Note: the PDK is modified. The flow below ran on IHP SG13G2 with a modified .lib file, in which the cells' delays, pin capacitances and power were randomly rescaled. The results are therefore not those of the original IHP SG13G2. The other PDK files (.lef, .gds, wire RC) are unchanged.

File: src/rtl/spi_shift_pkg.sv
// Shared constants and FSM state encoding for the SPI shift master.
package spi_shift_pkg;
  localparam int OPCODE_W    = 4;
  localparam int FRAME_W     = 68;
  localparam int RESULT_BITS = 32;

  localparam logic [OPCODE_W-1:0] OP_SHL = 4'b0110;
  localparam logic [OPCODE_W-1:0] OP_SHR = 4'b0111;

  typedef enum logic [2:0] {
    ST_IDLE,
    ST_SELECT,
    ST_SHIFT_OUT,
    ST_GAP,
    ST_SHIFT_IN,
    ST_DESELECT,
    ST_DONE
  } state_t;
endpackage

File: src/rtl/spi_if.sv
// Four-wire SPI bus between the shift master and the barrel-shifter slave.
interface spi_if;
  logic sclk;
  logic nss;
  logic mosi;
  logic miso;

  modport MASTER (output sclk, output nss, output mosi, input miso);
  modport SLAVE  (input sclk, input nss, input mosi, output miso);
endinterface

File: src/rtl/spi_sclk_timer.sv
// SCLK generator: CLK_DIV system clocks per half-period, low phase first, with
// one-cycle strobes on the clock edges that drive SCLK high and low.
module spi_sclk_timer #(
  parameter int CLK_DIV = 4
) (
  input  logic clock,
  input  logic reset,
  input  logic en_i,
  input  logic stop_i,
  output logic sclk_o,
  output logic rise_strobe_o,
  output logic fall_strobe_o
);
  localparam int CNT_W = (CLK_DIV > 1) ? $clog2(CLK_DIV) : 1;

  logic [CNT_W-1:0] cnt_q, cnt_d;
  logic             sclk_q, sclk_d;
  logic             phase_end;

  // Strobes depend only on en_i and registers so the FSM can use them to pick
  // its next state without forming a combinational loop through stop_i.
  assign phase_end     = en_i && (cnt_q == CNT_W'(CLK_DIV - 1));
  assign rise_strobe_o = phase_end && !sclk_q;
  assign fall_strobe_o = phase_end && sclk_q;
  assign sclk_o        = sclk_q;

  always_comb begin
    cnt_d  = cnt_q;
    sclk_d = sclk_q;
    if (!en_i || stop_i) begin
      cnt_d  = '0;
      sclk_d = 1'b0;
    end else if (phase_end) begin
      cnt_d  = '0;
      sclk_d = !sclk_q;
    end else begin
      cnt_d = cnt_q + CNT_W'(1);
    end
  end

  always_ff @(posedge clock) begin
    if (reset) begin
      cnt_q  <= '0;
      sclk_q <= 1'b0;
    end else begin
      cnt_q  <= cnt_d;
      sclk_q <= sclk_d;
    end
  end
endmodule

File: src/rtl/spi_shift_master.sv
// SPI master: sends a 68-bit {opcode, A, B} frame MSB first, waits, reads a 32-bit result.
// Optional abort input / aborted_pulse output when SPI_SHIFT_MASTER_ABORT_EN is defined.
module spi_shift_master
  import spi_shift_pkg::*;
#(
  parameter int CLK_DIV    = 4,
  parameter int GAP_CYCLES = 4,
  parameter int REG_WIDTH  = 32
) (
  input  logic                 clock,
  input  logic                 reset,
  // req: transfer on a rising edge with req_valid && req_ready; ready only in IDLE,
  // payload ignored otherwise. rsp_valid is a one-cycle pulse without back-pressure.
  input  logic                 req_valid,
  output logic                 req_ready,
  input  logic [OPCODE_W-1:0]  req_opcode,
  input  logic [REG_WIDTH-1:0] req_a,
  input  logic [REG_WIDTH-1:0] req_b,
  output logic                 rsp_valid,
  output logic [REG_WIDTH-1:0] rsp_result,
  output logic                 busy,
  output state_t               dbg_state,
`ifdef SPI_SHIFT_MASTER_ABORT_EN
  input  logic                 abort,
  output logic                 aborted_pulse,
`endif
  spi_if.MASTER                spi
);
  localparam int FRAME_BITS = OPCODE_W + 2 * REG_WIDTH;

  state_t                  state_q, state_d;
  logic [FRAME_BITS-1:0]   frame_q;
  logic [REG_WIDTH-1:0]    shift_in_q;
  logic [REG_WIDTH-1:0]    rsp_result_q;
  logic [6:0]              bit_cnt_q;
  logic [15:0]             wait_cnt_q;
  logic                    shifting, timer_stop, rise, fall, abort_now;

`ifdef SPI_SHIFT_MASTER_ABORT_EN
  logic aborted_q;
  assign abort_now     = abort && (state_q != ST_IDLE);
  assign aborted_pulse = aborted_q;
`else
  assign abort_now = 1'b0;
`endif

  assign shifting   = (state_q == ST_SHIFT_OUT) || (state_q == ST_SHIFT_IN);
  // Any state change (end of shifting, abort) parks SCLK low on the same edge.
  assign timer_stop = (state_d != state_q);

  spi_sclk_timer #(.CLK_DIV(CLK_DIV)) u_timer (
    .clock         (clock),
    .reset         (reset),
    .en_i          (shifting),
    .stop_i        (timer_stop),
    .sclk_o        (spi.sclk),
    .rise_strobe_o (rise),
    .fall_strobe_o (fall)
  );

  always_comb begin
    state_d = state_q;
    case (state_q)
      ST_IDLE:      if (req_valid) state_d = ST_SELECT;
      ST_SELECT:    if (wait_cnt_q == 16'(CLK_DIV - 1)) state_d = ST_SHIFT_OUT;
      ST_SHIFT_OUT: if (fall && bit_cnt_q == 7'(FRAME_BITS - 1)) state_d = ST_GAP;
      ST_GAP:       if (wait_cnt_q == 16'(GAP_CYCLES - 1)) state_d = ST_SHIFT_IN;
      ST_SHIFT_IN:  if (fall && bit_cnt_q == 7'(REG_WIDTH - 1)) state_d = ST_DESELECT;
      ST_DESELECT:  if (wait_cnt_q == 16'(CLK_DIV - 1)) state_d = ST_DONE;
      ST_DONE:      state_d = ST_IDLE;
      default:      state_d = ST_IDLE;
    endcase
    if (abort_now) state_d = ST_IDLE;
  end

  always_ff @(posedge clock) begin
    if (reset) begin
      state_q      <= ST_IDLE;
      frame_q      <= '0;
      shift_in_q   <= '0;
      rsp_result_q <= '0;
      bit_cnt_q    <= '0;
      wait_cnt_q   <= '0;
    end else begin
      state_q <= state_d;

      if (state_d != state_q) wait_cnt_q <= '0;
      else if (state_q inside {ST_SELECT, ST_GAP, ST_DESELECT}) wait_cnt_q <= wait_cnt_q + 16'd1;

      if (state_d != state_q) bit_cnt_q <= '0;
      else if (fall) bit_cnt_q <= bit_cnt_q + 7'd1;

      if (state_q == ST_IDLE && req_valid) frame_q <= {req_opcode, req_a, req_b};
      else if (state_q == ST_SHIFT_OUT && fall) frame_q <= frame_q << 1;

      // Result arrives MSB first; capture on the edge that raises SCLK.
      if (state_q == ST_SHIFT_IN && rise) shift_in_q <= {shift_in_q[REG_WIDTH-2:0], spi.miso};

      if (state_q == ST_DESELECT && state_d == ST_DONE) rsp_result_q <= shift_in_q;
    end
  end

`ifdef SPI_SHIFT_MASTER_ABORT_EN
  always_ff @(posedge clock) begin
    if (reset) aborted_q <= 1'b0;
    else       aborted_q <= abort_now;
  end
`endif

  assign req_ready  = (state_q == ST_IDLE);
  assign busy       = (state_q != ST_IDLE);
  assign rsp_valid  = (state_q == ST_DONE);
  assign rsp_result = rsp_result_q;
  assign dbg_state  = state_q;
  assign spi.nss    = !(state_q inside {ST_SELECT, ST_SHIFT_OUT, ST_GAP, ST_SHIFT_IN});
  assign spi.mosi   = (state_q == ST_SHIFT_OUT) && frame_q[FRAME_BITS-1];
endmodule

File: src/flat_wrapper.sv
// flat-port wrapper written by rule: the top's interface ports become plain ports
module spi_shift_master_flat import spi_shift_pkg::*;
#(
  parameter int CLK_DIV    = 4,
  parameter int GAP_CYCLES = 4,
  parameter int REG_WIDTH  = 32
)
  (clock, reset, req_valid, req_ready, req_opcode, req_a, req_b, rsp_valid, rsp_result, busy, dbg_state, spi_sclk, spi_nss, spi_mosi, spi_miso);
  spi_if spi_i ();
  input  logic clock;
  input  logic reset;
  input  logic req_valid;
  output logic req_ready;
  input  logic [OPCODE_W-1:0] req_opcode;
  input  logic [REG_WIDTH-1:0] req_a;
  input  logic [REG_WIDTH-1:0] req_b;
  output logic rsp_valid;
  output logic [REG_WIDTH-1:0] rsp_result;
  output logic busy;
  output state_t dbg_state;
  output wire logic [$bits(spi_i.sclk)-1:0] spi_sclk;
  output wire logic [$bits(spi_i.nss)-1:0] spi_nss;
  output wire logic [$bits(spi_i.mosi)-1:0] spi_mosi;
  input wire logic [$bits(spi_i.miso)-1:0] spi_miso;
  assign spi_sclk = spi_i.sclk;
  assign spi_nss = spi_i.nss;
  assign spi_mosi = spi_i.mosi;
  assign spi_i.miso = spi_miso;
  spi_shift_master #(.CLK_DIV(CLK_DIV), .GAP_CYCLES(GAP_CYCLES), .REG_WIDTH(REG_WIDTH)) u_core (.clock(clock), .reset(reset), .req_valid(req_valid), .req_ready(req_ready), .req_opcode(req_opcode), .req_a(req_a), .req_b(req_b), .rsp_valid(rsp_valid), .rsp_result(rsp_result), .busy(busy), .dbg_state(dbg_state), .spi(spi_i));
endmodule
File: config.mk
export PLATFORM = ihp-sg13g2
export DESIGN_NAME = spi_shift_master_flat
export DESIGN_NICKNAME = d
export VERILOG_FILES = /design/src/rtl/spi_shift_pkg.sv /design/src/rtl/spi_if.sv /design/src/rtl/spi_sclk_timer.sv /design/src/rtl/spi_shift_master.sv /design/src/flat_wrapper.sv
export SDC_FILE = /design/constraint.sdc
export NUM_CORES = 1
export LEC_CHECK = 0
export ABC_AREA = 1
export BUFFER_PORTS_ARGS = -buffer_cell sg13g2_buf_2
export CAP_MARGIN = 20
export CORE_ASPECT_RATIO = 1.2
export CORE_UTILIZATION = 57
export DETAILED_ROUTE_END_ITERATION = 6
export LIB_FILES = /design/modified/sg13g2_stdcell_typ_1p20V_25C.lib
export PLACE_DENSITY_LB_ADDON = 0.05
export SETUP_SLACK_MARGIN = 0.4
export SLEW_MARGIN = 20
export SYNTH_ARGS = -nofsm -noshare
export SYNTH_HDL_FRONTEND = slang
export SYNTH_SLANG_ARGS = --single-unit
File: constraint.sdc
create_clock -name clock -period 1.1 [get_ports clock]
set_input_delay 0.33 -clock clock [delete_from_list [all_inputs] [get_ports clock]]
set_output_delay 0.33 -clock clock [all_outputs]
set_load 0.005 [all_outputs]
File: ihp-sg13g2_excerpts/config.mk
# Excerpt of ihp-sg13g2/config.mk
# The design's config.mk overrides what is set with ?=.
export DONT_USE_CELLS += \
sg13g2_lgcp_1 \
sg13g2_sighold \
sg13g2_slgcp_1 \
sg13g2_dfrbp_2
export MIN_ROUTING_LAYER    ?= Metal2
export MAX_ROUTING_LAYER    ?= Metal5
File: ihp-sg13g2_excerpts/tech.lef
# Excerpt of ihp-sg13g2/lef/sg13g2_tech.lef
LAYER Metal1
  TYPE ROUTING ;
  DIRECTION HORIZONTAL ;
  PITCH 0.42 ;
  WIDTH 0.16 ;
END Metal1
LAYER Metal2
  TYPE ROUTING ;
  DIRECTION VERTICAL ;
  PITCH 0.48 ;
  WIDTH 0.20 ;
END Metal2
LAYER Metal3
  TYPE ROUTING ;
  DIRECTION HORIZONTAL ;
  PITCH 0.42 ;
  WIDTH 0.20 ;
END Metal3
LAYER Metal4
  TYPE ROUTING ;
  DIRECTION VERTICAL ;
  PITCH 0.48 ;
  WIDTH 0.20 ;
END Metal4
LAYER Metal5
  TYPE ROUTING ;
  DIRECTION HORIZONTAL ;
  PITCH 0.42 ;
  WIDTH 0.20 ;
END Metal5
# Excerpt of ihp-sg13g2/lef/sg13g2_stdcell.lef
SITE CoreSite
  CLASS CORE ;
  SIZE 0.48 BY 3.78 ;
END CoreSite
File: ihp-sg13g2_excerpts/setRC.tcl
# Excerpt of ihp-sg13g2/setRC.tcl
# kohm/um and pF/um, for estimates until the routed wires are extracted.
set_layer_rc -layer Metal2 -resistance 2.53519E-03 -capacitance 1.69121E-04
set_layer_rc -layer Metal3 -resistance 1.54329E-03 -capacitance 1.82832E-04
set_layer_rc -layer Metal4 -resistance 6.31424E-04 -capacitance 1.66454E-04
set_layer_rc -layer Metal5 -resistance 6.84051E-04 -capacitance 8.57431E-05
set_wire_rc -signal -resistance 2.07259E-03 -capacitance 1.73072E-04
set_wire_rc -clock -resistance 2.48603E-03 -capacitance 1.44812E-04
File: ihp-sg13g2_excerpts/modified/cells.lib
/* Modified .lib (not the original IHP SG13G2 values) */
/* Excerpt of the modified library that the flow read. Cells: for some kinds of gate, the type with
   the most total area after synthesis (run 1). Some cells of the worst setup path after layout (run
   1) are included. Some of that path's arcs have their delay table, with only the index points near
   the path's slews and loads. The other tables are samples, cut to their first index points. Other
   cells, attributes and tables are omitted. */
/* /design/modified/sg13g2_stdcell_typ_1p20V_25C.lib (modified) */
library (sg13g2_stdcell_typ_1p20V_25C) {
  delay_model : table_lookup;
  capacitive_load_unit (1,pf);
  leakage_power_unit : "1pW";
  time_unit : "1ns";
  voltage_unit : "1V";
  nom_voltage : 1.2;
  power_lut_template (POWER_7x7ds1) {
    variable_1 : input_transition_time;
    variable_2 : total_output_net_capacitance;
  }
  lu_table_template (TIMING_DELAY_7x7ds1) {
    variable_1 : input_net_transition;
    variable_2 : total_output_net_capacitance;
  }
  power_lut_template (passive_POWER_7x1ds1) {
    variable_1 : input_transition_time;
  }
  cell (sg13g2_a21oi_1) {
    area : 9.072;
    cell_leakage_power : 104.174;
    pin (Y) {
      direction : "output";
      function : "!((A1*A2)+B1)";
      max_capacitance : 0.3;
      internal_power () {
        related_pin : "B1";
        rise_power (POWER_7x7ds1) {
          index_1 ("0.0186, 0.0966, 0.174");
          index_2 ("0.001, 0.0234");
          values ( \
            "0.00176382, 0.00211574", \
            "0.00171707, 0.00192001", \
            "0.00183819, 0.0018598" \
          );
        }
      }
    }
    pin (A1) {
      direction : "input";
      capacitance : 0.00283308;
      rise_capacitance : 0.00280676;
      fall_capacitance : 0.0028594;
    }
    pin (A2) {
      direction : "input";
      capacitance : 0.00286652;
      rise_capacitance : 0.00291007;
      fall_capacitance : 0.00282297;
    }
    pin (B1) {
      direction : "input";
      capacitance : 0.00270559;
      rise_capacitance : 0.00277187;
      fall_capacitance : 0.00263932;
    }
  }
  cell (sg13g2_a21oi_2) {
    area : 14.5152;
    pin (Y) {
      direction : "output";
      function : "!((A1*A2)+B1)";
      max_capacitance : 0.6;
      timing () {
        related_pin : "A1";
        timing_sense : negative_unate;
        timing_type : combinational;
        cell_rise (TIMING_DELAY_7x7ds1) {
          index_1 ("0.0186, 0.0966, 0.174");
          index_2 ("0.001, 0.0468");
          values ( \
            "0.0367127, 0.153527", \
            "0.0578762, 0.181368", \
            "0.0690061, 0.204698" \
          );
        }
      }
    }
    pin (A1) {
      direction : "input";
      capacitance : 0.00546426;
      rise_capacitance : 0.00541262;
      fall_capacitance : 0.00551588;
    }
    pin (A2) {
      direction : "input";
      capacitance : 0.00571546;
      rise_capacitance : 0.00580108;
      fall_capacitance : 0.00562985;
    }
    pin (B1) {
      direction : "input";
      capacitance : 0.0053017;
      rise_capacitance : 0.00543475;
      fall_capacitance : 0.00516865;
    }
  }
  cell (sg13g2_and3_1) {
    area : 12.7008;
    cell_leakage_power : 174.528;
    pin (X) {
      direction : "output";
      function : "(A*B*C)";
      max_capacitance : 0.3;
      timing () {
        related_pin : "A";
        timing_sense : positive_unate;
        timing_type : combinational;
        cell_rise (TIMING_DELAY_7x7ds1) {
          index_1 ("0.0186, 0.0966");
          index_2 ("0.001, 0.0234, 0.039");
          values ( \
            "0.0800114, 0.147302, 0.186429", \
            "0.108313, 0.176058, 0.215441" \
          );
        }
      }
    }
    pin (A) {
      direction : "input";
      capacitance : 0.00245965;
      rise_capacitance : 0.00245274;
      fall_capacitance : 0.00246655;
    }
    pin (B) {
      direction : "input";
      capacitance : 0.00243898;
      rise_capacitance : 0.00247983;
      fall_capacitance : 0.00239812;
    }
    pin (C) {
      direction : "input";
      capacitance : 0.00244681;
      rise_capacitance : 0.00249931;
      fall_capacitance : 0.0023943;
    }
  }
  cell (sg13g2_buf_1) {
    area : 7.2576;
    cell_leakage_power : 93.7694;
    pin (X) {
      direction : "output";
      function : "A";
      max_capacitance : 0.3;
      timing () {
        related_pin : "A";
        timing_sense : positive_unate;
        timing_type : combinational;
        cell_fall (TIMING_DELAY_7x7ds1) {
          index_1 ("0.0966, 0.174, 0.3294");
          index_2 ("0.001, 0.0234");
          values ( \
            "0.0555628, 0.0923884", \
            "0.0685237, 0.106252", \
            "0.0862713, 0.126483" \
          );
        }
      }
    }
    pin (A) {
      direction : "input";
      capacitance : 0.0026708;
      rise_capacitance : 0.00270542;
      fall_capacitance : 0.00263618;
    }
  }
  cell (sg13g2_dfrbpq_1) {
    area : 48.9888;
    cell_leakage_power : 367.572;
    pin (Q) {
      direction : "output";
      function : "IQ";
      max_capacitance : 0.3;
    }
    pin (CLK) {
      direction : "input";
      capacitance : 0.00252041;
      rise_capacitance : 0.00270211;
      fall_capacitance : 0.00230842;
      internal_power () {
        rise_power (passive_POWER_7x1ds1) {
          index_1 ("0.0186, 0.0966, 0.174");
          values ( \
            "0.0121515, 0.0117266, 0.0117556" \
          );
        }
      }
    }
    pin (D) {
      direction : "input";
      capacitance : 0.00129185;
      rise_capacitance : 0.00128267;
      fall_capacitance : 0.00130105;
    }
    pin (RESET_B) {
      direction : "input";
      capacitance : 0.00462886;
      rise_capacitance : 0.0046379;
      fall_capacitance : 0.00462133;
    }
    ff (IQ,IQN) {
      clear : "RESET_B'";
      clocked_on : "CLK";
      next_state : "D";
    }
  }
  cell (sg13g2_dfrbpq_2) {
    area : 50.8032;
    pin (Q) {
      direction : "output";
      function : "IQ";
      max_capacitance : 0.6;
      timing () {
        related_pin : "CLK";
        timing_sense : non_unate;
        timing_type : rising_edge;
        cell_fall (TIMING_DELAY_7x7ds1) {
          index_1 ("0.0186, 0.0966");
          index_2 ("0.001, 0.0468, 0.078");
          values ( \
            "0.130101, 0.178752, 0.206098", \
            "0.159411, 0.208006, 0.235381" \
          );
        }
      }
    }
    pin (CLK) {
      direction : "input";
      capacitance : 0.00252894;
      rise_capacitance : 0.00271095;
      fall_capacitance : 0.0023166;
    }
    pin (D) {
      direction : "input";
      capacitance : 0.00129518;
      rise_capacitance : 0.00128613;
      fall_capacitance : 0.00130425;
    }
    pin (RESET_B) {
      direction : "input";
      capacitance : 0.00466896;
      rise_capacitance : 0.00467838;
      fall_capacitance : 0.0046611;
    }
    ff (IQ,IQN) {
      clear : "RESET_B'";
      clocked_on : "CLK";
      next_state : "D";
    }
  }
  cell (sg13g2_inv_1) {
    area : 5.4432;
    cell_leakage_power : 73.0837;
    pin (Y) {
      direction : "output";
      function : "!(A)";
      max_capacitance : 0.3;
    }
    pin (A) {
      direction : "input";
      capacitance : 0.00298215;
      rise_capacitance : 0.00303597;
      fall_capacitance : 0.00292834;
    }
  }
  cell (sg13g2_inv_4) {
    area : 10.8864;
    pin (Y) {
      direction : "output";
      function : "!(A)";
      max_capacitance : 1.2;
      timing () {
        related_pin : "A";
        timing_sense : negative_unate;
        timing_type : combinational;
        cell_fall (TIMING_DELAY_7x7ds1) {
          index_1 ("0.0186, 0.0966, 0.174");
          index_2 ("0.001, 0.0936, 0.156");
          values ( \
            "0.0159393, 0.070672, 0.104804", \
            "0.0313407, 0.115323, 0.152455", \
            "0.0391352, 0.148594, 0.19244" \
          );
        }
      }
    }
    pin (A) {
      direction : "input";
      capacitance : 0.0116699;
      rise_capacitance : 0.0118792;
      fall_capacitance : 0.0114606;
    }
  }
  cell (sg13g2_nand2_1) {
    area : 7.2576;
    cell_leakage_power : 56.0595;
    pin (Y) {
      direction : "output";
      function : "!(A*B)";
      max_capacitance : 0.3;
    }
    pin (A) {
      direction : "input";
      capacitance : 0.00282821;
      rise_capacitance : 0.00286909;
      fall_capacitance : 0.00278734;
    }
    pin (B) {
      direction : "input";
      capacitance : 0.00291856;
      rise_capacitance : 0.00303411;
      fall_capacitance : 0.002803;
    }
  }
  cell (sg13g2_nand3_1) {
    area : 9.072;
    pin (Y) {
      direction : "output";
      function : "!(A*B*C)";
      max_capacitance : 0.3;
      timing () {
        related_pin : "B";
        timing_sense : negative_unate;
        timing_type : combinational;
        cell_fall (TIMING_DELAY_7x7ds1) {
          index_1 ("0.0186, 0.0966");
          index_2 ("0.001, 0.0234");
          values ( \
            "0.0426518, 0.150914", \
            "0.0634407, 0.178452" \
          );
        }
      }
    }
    pin (A) {
      direction : "input";
      capacitance : 0.00282217;
      rise_capacitance : 0.00285743;
      fall_capacitance : 0.00278692;
    }
    pin (B) {
      direction : "input";
      capacitance : 0.0029493;
      rise_capacitance : 0.00305261;
      fall_capacitance : 0.00284599;
    }
    pin (C) {
      direction : "input";
      capacitance : 0.00291959;
      rise_capacitance : 0.00303825;
      fall_capacitance : 0.00280093;
    }
  }
  cell (sg13g2_nor2_2) {
    area : 10.8864;
    pin (Y) {
      direction : "output";
      function : "!(A+B)";
      max_capacitance : 0.3;
      timing () {
        related_pin : "A";
        timing_sense : negative_unate;
        timing_type : combinational;
        cell_rise (TIMING_DELAY_7x7ds1) {
          index_1 ("0.0186, 0.0966");
          index_2 ("0.001, 0.0234, 0.039");
          values ( \
            "0.0283641, 0.0764662, 0.109123", \
            "0.0451642, 0.0985666, 0.131797" \
          );
        }
      }
    }
    pin (A) {
      direction : "input";
      capacitance : 0.00586135;
      rise_capacitance : 0.00581518;
      fall_capacitance : 0.00590753;
    }
    pin (B) {
      direction : "input";
      capacitance : 0.00566036;
      rise_capacitance : 0.00580863;
      fall_capacitance : 0.00551209;
    }
  }
  cell (sg13g2_nor2b_1) {
    area : 9.072;
    cell_leakage_power : 128.955;
    pin (Y) {
      direction : "output";
      function : "!(A+!B_N)";
      max_capacitance : 0.3;
      internal_power () {
        related_pin : "B_N";
        rise_power (POWER_7x7ds1) {
          index_1 ("0.0186, 0.0966, 0.174");
          index_2 ("0.001, 0.0234");
          values ( \
            "0.00357999, 0.00371722", \
            "0.00349824, 0.0036739", \
            "0.00347088, 0.00363222" \
          );
        }
      }
    }
    pin (A) {
      direction : "input";
      capacitance : 0.00295271;
      rise_capacitance : 0.00302735;
      fall_capacitance : 0.00287808;
    }
    pin (B_N) {
      direction : "input";
      capacitance : 0.00228859;
      rise_capacitance : 0.00231909;
      fall_capacitance : 0.0022581;
    }
  }
  cell (sg13g2_o21ai_1) {
    area : 9.072;
    cell_leakage_power : 130.439;
    pin (Y) {
      direction : "output";
      function : "!((A1+A2)*B1)";
      max_capacitance : 0.3;
      timing () {
        related_pin : "A1";
        timing_sense : negative_unate;
        timing_type : combinational;
        cell_rise (TIMING_DELAY_7x7ds1) {
          index_1 ("0.0186, 0.0966, 0.174");
          index_2 ("0.001, 0.0234");
          values ( \
            "0.0561469, 0.187847", \
            "0.0800926, 0.215067", \
            "0.0956626, 0.238363" \
          );
        }
      }
    }
    pin (A1) {
      direction : "input";
      capacitance : 0.0034727;
      rise_capacitance : 0.00356811;
      fall_capacitance : 0.00337729;
    }
    pin (A2) {
      direction : "input";
      capacitance : 0.00344082;
      rise_capacitance : 0.00363337;
      fall_capacitance : 0.00324827;
    }
    pin (B1) {
      direction : "input";
      capacitance : 0.00330592;
      rise_capacitance : 0.00339861;
      fall_capacitance : 0.00321323;
    }
  }
  cell (sg13g2_tiehi) {
    area : 7.2576;
    cell_leakage_power : 62.7114;
    pin (L_HI) {
      direction : "output";
      function : "1";
    }
  }
  cell (sg13g2_xnor2_1) {
    area : 14.5152;
    cell_leakage_power : 163.604;
    pin (Y) {
      direction : "output";
      function : "!(A^B)";
      max_capacitance : 0.3;
      timing () {
        related_pin : "A";
        timing_sense : non_unate;
        timing_type : combinational;
        cell_rise (TIMING_DELAY_7x7ds1) {
          index_1 ("0.0186, 0.0966");
          index_2 ("0.001, 0.0234, 0.039");
          values ( \
            "0.0451488, 0.154724, 0.229368", \
            "0.0680084, 0.181424, 0.25637" \
          );
        }
      }
    }
    pin (A) {
      direction : "input";
      capacitance : 0.00702724;
      rise_capacitance : 0.00706873;
      fall_capacitance : 0.00698575;
    }
    pin (B) {
      direction : "input";
      capacitance : 0.00636039;
      rise_capacitance : 0.00638701;
      fall_capacitance : 0.00633376;
    }
  }
}
# results with the modified .lib
Cells and area after synthesis (run 1), for the excerpt's cell types
- cells by type (cell type ; number ; total area (um2)):
    dfrbpq_1 ; 161 ; 7887.2
    nor2b_1 ; 141 ; 1279.2
    a21oi_1 ; 139 ; 1261.0
    o21ai_1 ; 66 ; 598.8
    buf_1 ; 55 ; 399.2
    inv_1 ; 54 ; 293.9
    nand2_1 ; 11 ; 79.8
    xnor2_1 ; 5 ; 72.6
    nand3_1 ; 7 ; 63.5
    and3_1 ; 1 ; 12.7
    nor2_2 ; 1 ; 10.9
    tiehi ; 1 ; 7.3
    other types (15) ; 227 ; 1916.0
    all cells ; 869 ; 13881.9

Slew, load and delay along the final worst setup path (run 1)
Extracted parasitics: loads include the wires, and delays are computed at the effective capacitance, not at the whole load.
- kind: register -> register
- clock arrival at the launching flip-flop: 0.2504 ns
- arc by arc (cell type ; arc ; transitions ; input wire delay (ns) ; slew at the input (ns) ; load (pF) ; arc delay (ns) ; output arrival (ns)):
    dfrbpq_2 ; CLK -> Q ; rise -> fall ; 0.0000 ; 0.0192 ; 0.0179 ; 0.1480 ; 0.3984
    nor2_2 ; A -> Y ; fall -> rise ; 0.0005 ; 0.0314 ; 0.0088 ; 0.0481 ; 0.4470
    nand3_1 ; B -> Y ; rise -> fall ; 0.0001 ; 0.0386 ; 0.0063 ; 0.0740 ; 0.5211
    nor2_1 ; B -> Y ; fall -> rise ; 0.0000 ; 0.0599 ; 0.0080 ; 0.0657 ; 0.5868
    nand4_1 ; B -> Y ; rise -> fall ; 0.0001 ; 0.0628 ; 0.0107 ; 0.1314 ; 0.7184
    buf_1 ; A -> X ; fall -> fall ; 0.0001 ; 0.1247 ; 0.0092 ; 0.0738 ; 0.7922
    a21oi_2 ; A1 -> Y ; fall -> rise ; 0.0002 ; 0.0259 ; 0.0128 ; 0.0688 ; 0.8612
    nor2b_2 ; B_N -> Y ; rise -> rise ; 0.0002 ; 0.0670 ; 0.0167 ; 0.1068 ; 0.9682
    nor2_2 ; A -> Y ; rise -> fall ; 0.0005 ; 0.0610 ; 0.0077 ; 0.0346 ; 1.0033
    nor2_2 ; B -> Y ; fall -> rise ; 0.0001 ; 0.0219 ; 0.0175 ; 0.0594 ; 1.0629
    inv_4 ; A -> Y ; rise -> fall ; 0.0002 ; 0.0649 ; 0.0510 ; 0.0633 ; 1.1264
    buf_8 ; A -> X ; fall -> fall ; 0.0005 ; 0.0526 ; 0.0423 ; 0.0607 ; 1.1876
    nor3_1 ; C -> Y ; fall -> rise ; 0.0011 ; 0.0204 ; 0.0097 ; 0.0960 ; 1.2846
- arrival time: 1.2847 ns
- required time: 1.2268 ns
- path slack: -0.0578 ns

# results with the modified .lib
==> results.md, run 1 <==
* Status: finished with violations
* Failing checks: fanout limit, setup timing
* Layout Area Growth over Synthesis at 48.01%
* DR pass1 iterations at 5
* Fraction of Metal2 tracks used by global routing at 28.15%
* Global-route Metal3 utilization at 14.70%
* DRC marker count from the first detailed-route iteration at approximately 550
* Category of the most critical setup path: reg2reg
* Placer's final routability congestion estimate at 0.5339
* Flip-flop and latch count after synthesis at 161
* Multi-input logic area at 5826 sq um
* Worst IR drop on VDD at 11.51 mV
* Total power divided by cell area at 823.7 nW/um^2
* Reported leakage power at 0.3601 uW
* Routed wire length at 33.75 mm
* Clock Sinks at about 160
* Share of the yosys chip area belonging to registers at a little under three fifths
* Width of the die at roughly 180 microns
* Root buffer cell: sg13g2_buf_8
* Grt total ovfl at 0
* Largest driver fanout on the critical path at 7
* Number of max-fanout violations in the final report at 1
* Most used routing layer: Metal2
* Unrepaired setup endpoints after global routing: true
* Initial antenna violation count at 0
* Placed instance area at approximately 17000 sq um
* Category of the worst setup path capture point: register
* Initial Util at 58.75%
* Area inside the core boundary at around 24000 sq um
* Synth Area per Inst at around 16 sq um
* Final-stage net count at 1410
* Highest achievable clock rate at 863.7 MHz
* Endpoints failing hold at 0
* Required arrival time at the worst endpoint at roughly 1200 ps
* Headroom to the max-slew limit at between 90% and 100%
* Insertion delay to the later sink of the worst-skew pair at between 200 and 300 ps
* Metal4 track utilization from global routing at less than 1%
* Register Area at 7942 sq um
* Clock buffer count from CTS at 49
* Largest net degree at the start of global routing at 17
* Final antenna diode count at 0
* DIE AREA at 36550 sq um
* Share of the cycle needed by the critical path after routing at 105.3%
* Max-cap violations at 0
* CP startpoint kind: register
* Final setup vio count at 14
* Number of top-level pins at 113
* Number of nets with antenna violations after detailed routing at 0
* Final worst slack at -57.85 ps
* Gate count after technology mapping at 869
* Total number of vias at 7606
* Mean number of vias per cell at ~5.7
* Post-route clock skew at 16.64 ps
* Commonest cells after routing, fill and taps aside: sg13g2_tiehi (161), sg13g2_buf_2 (153), sg13g2_dfrbpq_1 (131), sg13g2_a21oi_1 (124), sg13g2_buf_1 (103)
* Post-synthesis instance area at 13880 sq um
* Maximum root-to-sink buffer count at 3
* Filler cells at 736
* Number of well taps at 0
* Post-route cell area at approximately 21000 sq um
* CTS tree: done
* Most common cell after layout, fill and taps aside: sg13g2_tiehi
* Count of standard-cell rows at 44
* Detail Placement HPWL at 18.35 mm
* Routed wl Metal4 at around 2.5 mm
* Die height at 206.0 microns
* Via count of the first global-routing pass at 7100
* Placement-stage worst setup slack at around 37 ps
* Clock-pin slew on the worst setup and hold paths at 20 ps
* Global-route wire length before repair at 44.47 mm
* Number of distinct library cell variants in the gate-level netlist after synthesis at 27
* Residual DRC count at 0
* Routed wl Metal3 at around 12 mm
* Final setup TNS at -182.2 ps
* Number of levels the H-tree was split into at 5
* Avg WL per Cell at between 20 and 30 microns
* Layout cell share with drive strength beyond 1 at 32.71%
* Wire length on Metal2 at 19.14 mm
* IO buf count at 112
* Slew of the pin with the lowest slew margin at 187.9 ps
* Worst hold-check path type: reg2reg
* Endpoint arrival time on the critical path at 1280 ps
* GRT Resource Usage Total at about a tenth
* Max-slew violations at 0
* Number of warnings issued by yosys at 1
* Clock period minus worst slack at 1158 ps
==> through the flow <==
stage	total power (uW)	hold slack [ps]	util (%)	instances
detailed placement	10010	218.9	70.05	1185
global placement	9991	216.1	70.05	1185
floorplan	9725	205.4	-	1029
CTS	16610	215.9	81.29	1292
global route	17270	206.9	86.95	1339
finish	16930	223.8	86.95	1339
==> kinds of logic after synthesis <==
logic type                share of synthesized area [%]
AOI/OAI and AO/OA                                 13.48
buffers and inverters                             5.659
other                                           0.05228
DFF                                               56.82
xor gates and xnor gates                         0.6274
and+or+nand+nor                                   23.37
==> state kept, by name, summed over array words and instances, names as in the netlist <==
register               cells
u_core.bit_cnt_q           7
u_core.dbg_state           3
u_core.frame_q            68
u_core.rsp_result         32
u_core.shift_in_q         32
u_core.u_timer.cnt_q       2
u_core.u_timer.sclk_o      1
u_core.wait_cnt_q         16
==> worst max-delay path, cell delays in order, from the launching register on <==
cell,delay (ps)
sg13g2_dfrbpq_2,150
sg13g2_nor2_2,50
sg13g2_nand3_1,70
sg13g2_nor2_1,70
sg13g2_nand4_1,130
sg13g2_buf_1,70
sg13g2_a21oi_2,70
sg13g2_nor2b_2,110
sg13g2_nor2_2,30
sg13g2_nor2_2,60
sg13g2_inv_4,60
sg13g2_buf_8,60
sg13g2_nor3_1,100
==> power by group <==
group          internal, uW  switching [uW]
logic                   572             615
registers              9040            80.5
clock network          4500            2110
total                 14100            2810
==> Yosys cell counts, drive strengths merged <==
| cell type | instances | share of area, % |
|---|---|---|
| nand2 | 15 | 0.89 |
| nand2b | 4 | 0.30 |
| nor4 | 2 | 0.16 |
| xor2 | 1 | 0.10 |
| and3 | 1 | 0.091 |
| a22oi | 1 | 0.078 |
| buf | 62 | 3.4 |
| dfrbpq | 161 | 57 |
| inv | 56 | 2.2 |
| nand3 | 7 | 0.46 |
| nand4 | 4 | 0.31 |
| a21oi | 139 | 9.1 |
| xnor2 | 5 | 0.52 |
| and2 | 1 | 0.065 |
| nor3 | 88 | 5.9 |
| nor2 | 113 | 5.9 |
| tiehi | 1 | 0.052 |
| o21ai | 66 | 4.3 |
| nor2b | 142 | 9.3 |
==> routing by layer <==
layer   vias to the layer above  share of wire [%]
Metal1                     3783                  -
Metal3                      394                 36
Metal2                     3429                 57
Metal4                        0                7.5
Metal5                        -                  0
==> layout make-up <==
class                   count  share of cell area, %
tie cells                 161                  5.687
multi-input cells         589                  28.36
inverters                  56                  1.660
clock buffers              52                  7.427
flip-flops and latches    161                  38.65
repair buffers            320                  18.22
==> final timing paths <==
path	to	slack, ps	from	depth (start not counted)
setup / recovery	u_core.bit_cnt_q[5]	-60	u_core.wait_cnt_q[4]	12
hold / removal	u_core.frame_q[28]	220	u_core.frame_q[28]	2
setup reg to reg	u_core.bit_cnt_q[5]	-60	u_core.wait_cnt_q[4]	12
hold reg to reg	u_core.frame_q[28]	220	u_core.frame_q[28]	2
==> repair_timing <==
action,4_1_cts,5_1_grt
gates resized for setup,127,190
setup buffers,55,47
hold buffers,0,0
pin swaps,15,32
endpoints found under the setup margin,202,202
Power figures use the tool's default switching activity.
==> run 2, diff against run 1 <==
Settings changed: CORE_ASPECT_RATIO 1.2 to 0.5, CTS_BUF_LIST set to sg13g2_buf_8 sg13g2_buf_16, SKIP_LAST_GASP set to 1.
# results with the modified .lib
==> run 2 against run 1 <==
Against the previous run: the flow finishes with violations (fanout limit); power up 2.2%; clock-buffer cell count down 3; wire length up 17%; design area up 4.1%; sequential power about the same; sequential share of layout area down 1.5 points; critical endpoint is now u_core.wait_cnt_q[12]; largest power group unchanged.
==> results.md, run 2 (same netlist as run 1, synthesis figures left out) <==
* Max FFs per register at 68 (unchanged)
* Commonest cells after routing, fill and taps aside: sg13g2_tiehi (161), sg13g2_buf_2 (145), sg13g2_a21oi_1 (133), sg13g2_dfrbpq_1 (131), sg13g2_nor2b_1 (129)
* Area inside the core boundary at 23320 sq um (-1.3%)
* GRT Resource Usage Total at 11.24% (+0.85 points)
* Maximum root-to-sink buffer count at 3 (unchanged)
* Max-slew violations at 0 (unchanged)
* Category of the worst setup path capture point: register
* Final-stage net count at 1405 (-0.35%)
* Insertion delay to the later sink of the worst-skew pair at 250 ps (about the same)
* Sum of internal, switching and leakage power at 17290 uW (+2.2%)
* Share of the cycle needed by the critical path after routing at 99.90% (-5.4 points)
* Headroom to the max-slew limit at 93.43% (+0.93 points)
* Category of the most critical setup path: reg2reg
* Reported leakage power at 0.3255 uW (-9.6%)
* CP startpoint kind: register
* DR pass1 iterations at 5 (unchanged)
* Most common cell after layout, fill and taps aside: sg13g2_tiehi
* Avg WL per Cell at 29.58 microns (+17%)
* Worst hold stages at 2 (unchanged)
* Mean number of vias per cell at 6.122 (+7.8%)
* Post-route clock skew at 8.094 ps (-8.545 ps)
* Total number of vias at 8167 (+7.4%)
* Number of max-fanout violations in the final report at 1 (unchanged)
* Detail Placement HPWL at 19.01 mm (+3.6%)
* Number of well taps at 0 (unchanged)
* Routed wire length at 39.46 mm (+17%)
* DRC marker count from the first detailed-route iteration at 757 (+37%)
* Final setup vio count at 0 (-14)
* Clock period minus worst slack at 1099 ps (-58.97 ps)
* IO buf count at 112 (unchanged)
* Largest driver fanout on the critical path at 8 (+1)
* Final antenna diode count at 0 (unchanged)
* CTS tree: done
* Status: finished with violations
* Filler cells at 529 (-28%)
* Residual DRC count at 0 (unchanged)
* Largest Register: u_core.frame_q
* Layout Area Growth over Synthesis at 54.02%
* Layout cell share with drive strength beyond 1 at 37.18% (+4.5 points)
* Clock-pin slew on the worst setup and hold paths at 20 ps (about the same)
* DIE AREA at 37170 sq um (+1.7%)
* Number of nets with antenna violations after detailed routing at 0 (unchanged)
* Endpoint arrival time on the critical path at 1250 ps (-30 ps)
* Cells after DPL at 1198 (+1.1%)
* Via count of the first global-routing pass at 7454 (+5.0%)
* Die height at 145.4 microns (-29%)
* Worst Reg-to-Reg Cells at 14 (+2)
* Largest net degree at the start of global routing at 17 (unchanged)
* Number of buffers added to fix hold violations after cts at 0 (unchanged)
* Unrepaired setup endpoints after global routing: true
* Number of levels the H-tree was split into at 5 (unchanged)
* Total power divided by cell area at 808.7 nW/um^2 (-1.8%)
* Fin util at 91.69% (+4.7 points)
* Grt total ovfl at 0 (unchanged)
* Required arrival time at the worst endpoint at 1250 ps (+20 ps)
* Slew of the pin with the lowest slew margin at 164.6 ps (-23.25 ps)
* Clock buffer count from CTS at 49 (unchanged)
* Non-filler cells in the finished layout at 1334 (-0.37%)
* Placer's final routability congestion estimate at 0.4790 (-10%)
* Clock Sinks at 161 (unchanged)
* Root buffer cell: sg13g2_buf_8
* Max-cap violations at 0 (unchanged)
* Initial Util at 59.53% (+0.79 points)
* Number of top-level pins at 113 (unchanged)
* Global-route wire length before repair at 49.95 mm (+12%)
* Worst IR drop on VDD at 16.25 mV (+41%)
* Highest achievable clock rate at 910.0 MHz (+5.4%)
* Initial antenna violation count at 0 (unchanged)
* Failing checks: fanout limit
* Endpoints failing hold at 0 (unchanged)
* Register Area at 7942 sq um (unchanged)
* Width of the die at 255.7 microns (+44%)
* Final setup TNS at 0 ps (+182.2 ps)
* Multi-input logic area at 6160 sq um (+5.7%)
* Count of standard-cell rows at 28 (-36%)
* Worst hold-check path type: reg2reg
## run 2: changes by cell type in the layout (fill, tap and decap cells not counted), sizes merged
cell  change
buf       -8
inv       +3
## run 2: repair_timing
item	CTS	global route
setup buffers	44	40
hold endpoints to repair	0	0
endpoints found under the setup margin	202	202
gates resized for setup	274	107
pin swaps	63	75
## run 2: through the flow
step | cell area (sq um) | worst slack [ps] | hold slack, ps
2_1_floorplan | 15240 | 97.56 | 205.4
3_3_place_gp | 16680 | 65.55 | 213.0
3_5_place_dp | 16680 | 21.36 | 216.7
4_1_cts | 20280 | 84.65 | 217.6
5_1_grt | 21380 | -91.96 | 216.8
6_report | 21380 | 1.120 | 226.9
## run 2: area by class of cell
| type | instances | area share, % |
|---|---|---|
| flip-flops and latches | 161 | 37.14 |
| multi-input cells | 589 | 28.81 |
| repair buffers | 315 | 19.89 |
| clock buffers | 49 | 7.035 |
| tie cells | 161 | 5.465 |
| inverters | 56 | 1.578 |
| clock inverters | 3 | 0.07637 |
## run 2: where the power goes
group	total (uW)	internal (uW)	switching (uW)
Clock	6710	4480	2220
Sequential	9140	9040	104
Combinational	1440	690	751
Total	17300	14200	3080
## run 2: path summary, 6_finish.rpt
| check | startpoint | end | slack (ps) |
|---|---|---|---|
| max | u_core.bit_cnt_q[0] | u_core.wait_cnt_q[12] | 1 |
| min | u_core.frame_q[51] | u_core.frame_q[51] | 230 |
| max reg2reg | u_core.bit_cnt_q[0] | u_core.wait_cnt_q[12] | 1 |
| min reg2reg | u_core.frame_q[51] | u_core.frame_q[51] | 230 |
## run 2: worst max-delay path, stage by stage (launching register included)
cell and delay [ps]:
sg13g2_dfrbpq_1 150, sg13g2_inv_1 50, sg13g2_nor2b_1 80, sg13g2_nand2_1 80, sg13g2_nor2b_1 100, sg13g2_nand3_1 110, sg13g2_nor2_2 70, sg13g2_nor2_2 30
sg13g2_nor3_2 80, sg13g2_nor2b_2 40, sg13g2_nor2_2 40, sg13g2_nor2_2 30, sg13g2_inv_4 60, sg13g2_buf_8 60, sg13g2_nor3_2 30
## run 2: metal layers
metal   GRT usage (%)  routed length (microns)  vias to the layer above  share of wire [%]
Metal1              -                        -                     3769                  -
Metal5              0                        9                        -              0.023
Metal4         0.2572                     3441                        2                8.7
Metal2          31.57                    22250                     3890                 56
Metal3          15.00                    13750                      506                 35
==> run 3, diff against run 2 <==
Settings changed: ABC_AREA 1 to unset, CORE_UTILIZATION 57 to 52.
Clock period 1.1 ns to 1 ns, I/O delays scaled along.
# results with the modified .lib
==> run 3 against run 2 <==
Against the previous run: the flow finishes with violations (fanout limit, setup timing); via count down 12%; clock power up 6.9%; maximum frequency up 8.0%; global-route usage down 1.8 points; clock-buffer cell count unchanged; area after synthesis up 2.0%; clock skew up 2.2 ps; combinational power down 32%; wire length down 21%; synthesized cell count down 4.7%; critical endpoint is now u_core.frame_q[48]; largest cell class unchanged; highest routed layer is now Metal4.
==> results.md, run 3 <==
* Final setup TNS at -48.66 ps (-48.66 ps)
* Post-synthesis instance area at 14160 sq um (+2.0%)
* Share of the cycle needed by the critical path after routing at 101.8% (+1.9 points)
* Total number of vias at 7167 (-12%)
* Routed wl Metal3 at 12.01 mm (-13%)
* DRC marker count from the first detailed-route iteration at 440 (-42%)
* GRT Resource Usage Total at 9.468% (-1.8 points)
* Avg WL per Cell at 23.68 microns (-20%)
* DR pass1 iterations at 4 (-1)
* Number of top-level pins at 113 (unchanged)
* Failing checks: fanout limit, setup timing
* Number of levels the H-tree was split into at 5 (unchanged)
* Via count of the first global-routing pass at 7246 (-2.8%)
* Largest driver fanout on the critical path at 7 (-1)
* Sum of internal, switching and leakage power at 18180 uW (+5.1%)
* Initial Util at 53.62% (-5.9 points)
* Root buffer cell: sg13g2_buf_8
* Final worst slack at -17.61 ps (-18.73 ps)
* Category of the worst setup path capture point: register
* Largest net degree at the start of global routing at 17 (unchanged)
* Most common cell after layout, fill and taps aside: sg13g2_tiehi
* Layout Area Growth over Synthesis at 54.41%
* Highest achievable clock rate at 982.7 MHz (+8.0%)
* Global-route wire length before repair at 46.80 mm (-6.3%)
* Most frequently used flop master after synthesis: sg13g2_dfrbpq_1
* Worst setup path start: u_core.dbg_state[2]
* Initial antenna violation count at 0 (unchanged)
* Net switching power at 2852 uW (-7.4%)
* Mean number of vias per cell at 5.430 (-11%)
* Clock period minus worst slack at 1018 ps (-81.27 ps)
* Headroom to the max-slew limit at 93.90% (+0.47 points)
* Filler cells at 949 (+79%)
* Gate count after technology mapping at 828 (-4.7%)
* Most area-consuming cells after synthesis: sg13g2_dfrbpq_1 (56%), sg13g2_a221oi_1 (6.9%), sg13g2_nand2_1 (5.6%), sg13g2_nor2_1 (5.0%), sg13g2_nor3_1 (4.8%)
* Max-cap violations at 0 (unchanged)
* Part of the total power dissipated in the clock network at 39.5% (+0.7 points)
* Grt total ovfl at 0 (unchanged)
* DIE AREA at 40700 sq um (+9.5%)
* Unrepaired setup endpoints after global routing: true
* Slew of the pin with the lowest slew margin at 152.9 ps (-11.72 ps)
* Worst hold path startpoint: req_b[24]
* Number of warnings issued by yosys at 1 (unchanged)
* Die height at 151.7 microns (+4.3%)
* Endpoints failing hold at 0 (unchanged)
* Routed wire length at 31.26 mm (-21%)
* Wire length on Metal2 at 18.23 mm (-18%)
* Switching share of power at 15.69% (-2.1 points)
* CP startpoint kind: register
* Final setup vio count at 5 (+5)
* Placed instance area at 17080 sq um (+2.4%)
* Post-route clock skew at 10.26 ps (+2.163 ps)
* Worst hold-check path type: in2reg
* Commonest cells after routing, fill and taps aside: sg13g2_tiehi (161), sg13g2_buf_2 (141), sg13g2_dfrbpq_1 (137), sg13g2_buf_1 (132), sg13g2_nand2_2 (74)
* Width of the die at 268.3 microns (+4.9%)
* Count of standard-cell rows at 30 (+7.1%)
* Minimum setup slack among reg-to-reg paths at -20 ps (-20 ps)
* Number of well taps at 0 (unchanged)
* CTS tree: done
* Post-route cell area at 21860 sq um (+2.2%)
* Final-stage net count at 1390 (-1.1%)
* Max FFs per register at 68 (unchanged)
* Share of the yosys chip area belonging to registers at 55.72% (-1.1 points)
* Total power divided by cell area at 831.8 nW/um^2 (+2.9%)
* Number of distinct library cell variants in the gate-level netlist after synthesis at 33 (+22%)
* Clock-pin slew on the worst setup and hold paths at 20 ps (about the same)
* Flip-flop and latch count after synthesis at 161 (unchanged)
* Maximum root-to-sink buffer count at 3 (unchanged)
* Share of the synthesized area in the top cell type at 55.72% (-1.1 points)
* Final antenna diode count at 0 (unchanged)
* Synth Area per Inst at 17.10 sq um (+7.0%)
* Status: finished with violations
* Worst r2r src: u_core.dbg_state[2]
* Placer's final routability congestion estimate at 0.4927 (+2.9%)
* Cell taking the most area after synthesis: sg13g2_dfrbpq_1
* IO buf count at 112 (unchanged)
* Residual DRC count at 0 (unchanged)
* Leading cell type by number of instances after synthesis: sg13g2_dfrbpq_1
* Max-slew violations at 0 (unchanged)
* Layout cell share with drive strength beyond 1 at 35.00% (-2.2 points)
* Pint at 15330 uW (+7.9%)
* Area inside the core boundary at 26400 sq um (+13%)
* Endpoint arrival time on the critical path at 1160 ps (-90 ps)
* Required arrival time at the worst endpoint at 1140 ps (-110 ps)
* Category of the most critical setup path: reg2reg
* Worst IR drop on VDD at 19.17 mV (+18%)
* Clock Sinks at 161 (unchanged)
* Detail Placement HPWL at 20.05 mm (+5.5%)
* Insertion delay to the later sink of the worst-skew pair at 240 ps (about the same)
* Reported leakage power at 0.4600 uW (+41%)
* Routed wl Metal4 at 1.025 mm (-70%)
* Largest Register: u_core.frame_q
* Power share of the sequential group at 55.1% (+2.2 points)
* Clock buffer count from CTS at 49 (unchanged)
* Number of nets with antenna violations after detailed routing at 0 (unchanged)
* Share of total power in combinational logic at 5.4% (-2.9 points)
* Leading cell types by count after synthesis: sg13g2_dfrbpq_1 (161), sg13g2_nand2_1 (110), sg13g2_nor2_1 (97)
* Number of max-fanout violations in the final report at 1 (unchanged)
-- run 3: changes by cell type in the layout (fill, tap and decap cells not counted), sizes merged, moves of 13 or more --
| cell | change |
|---|---|
| a21oi | -73 |
| a221oi | +67 |
| buf | +40 |
| inv | -50 |
| nand2 | +95 |
| nand2b | +32 |
| nor2 | -14 |
| nor2b | -76 |
| nor3 | -13 |
| o21ai | -63 |
| xor2 | +17 |
-- run 3: cells by family (layout without fill, tap and decap cells) --
| logic type | count (synthesis) | count (layout) | synth area share, % |
|---|---|---|---|
| xor gates and xnor gates | 26 | 26 | 2.666 |
| and+or+nand+nor | 420 | 420 | 24.85 |
| DFF | 161 | 161 | 55.72 |
| buffers and inverters | 81 | 413 | 5.127 |
| other | 1 | 161 | 0.05127 |
| muxes | 1 | 1 | 0.1282 |
| AOI/OAI and AO/OA | 138 | 138 | 11.46 |
-- run 3: final timing paths --
path | endpoint | depth (start not counted)
max | u_core.frame_q[48] | 13
min | u_core.frame_q[24] | 3
max reg2reg | u_core.frame_q[48] | 13
min reg2reg | u_core.rsp_result[31] | 2
-- run 3: critical path, stage by stage (launching register included) --
cell and delay (ps):
sg13g2_dfrbpq_2 150, sg13g2_buf_8 50, sg13g2_nand2b_1 90, sg13g2_buf_1 60, sg13g2_buf_2 50, sg13g2_nor3_2 110, sg13g2_buf_8 80, sg13g2_buf_16 50
sg13g2_buf_8 40, sg13g2_buf_16 40, sg13g2_buf_16 40, sg13g2_nor2b_2 20, sg13g2_a221oi_1 90, sg13g2_nor3_1 50
-- run 3: final cells by class --
class                      instances  area [sq um]  area share, %
timing repair buffer             355          4970          22.74
sequential                       161          7931          36.28
inverter                           5         36.29         0.1660
multi-input combinational        585          6227          28.49
tie                              161          1168          5.346
clock buffer                      49          1504          6.881
clock inverter                     4         21.77        0.09961
-- run 3: metrics by stage --
| step | instances | hold WS (ps) | setup slack [ps] | util (%) |
|---|---|---|---|---|
| finish | 1320 | 190.2 | -17.61 | 82.80 |
| global route | 1320 | 170.8 | -67.80 | 82.80 |
| CTS | 1281 | 170.4 | -3.062 | 79.04 |
| detailed placement | 1159 | 227.5 | 21.58 | 64.69 |
| global placement | 1156 | 224.2 | 50.32 | 64.61 |
| floorplan | 988 | 211.1 | 103.9 | - |
-- run 3: per-layer routing --
metal	part of all wire (%)	global-route usage (%)
Metal2	58	24.94
Metal3	38	13.95
Metal4	3.3	0.2125
Metal5	0	0
-- run 3: what timing repair did --
action / 4_1_cts / 5_1_grt
gates resized for setup: 230 / 80
pin swaps: 99 / 60
hold buffers: 0 / 0
endpoints found under the setup margin: 202 / 202
setup buffers: 69 / 39
-- run 3: power groups by stage --
stage	registers, uW	clock network, uW	logic, uW
floorplan	10000	0	534
global placement	10100	0	777
detailed placement	10100	0	796
CTS	10000	7220	886
global route	10000	7520	1080
finish	10000	7170	979
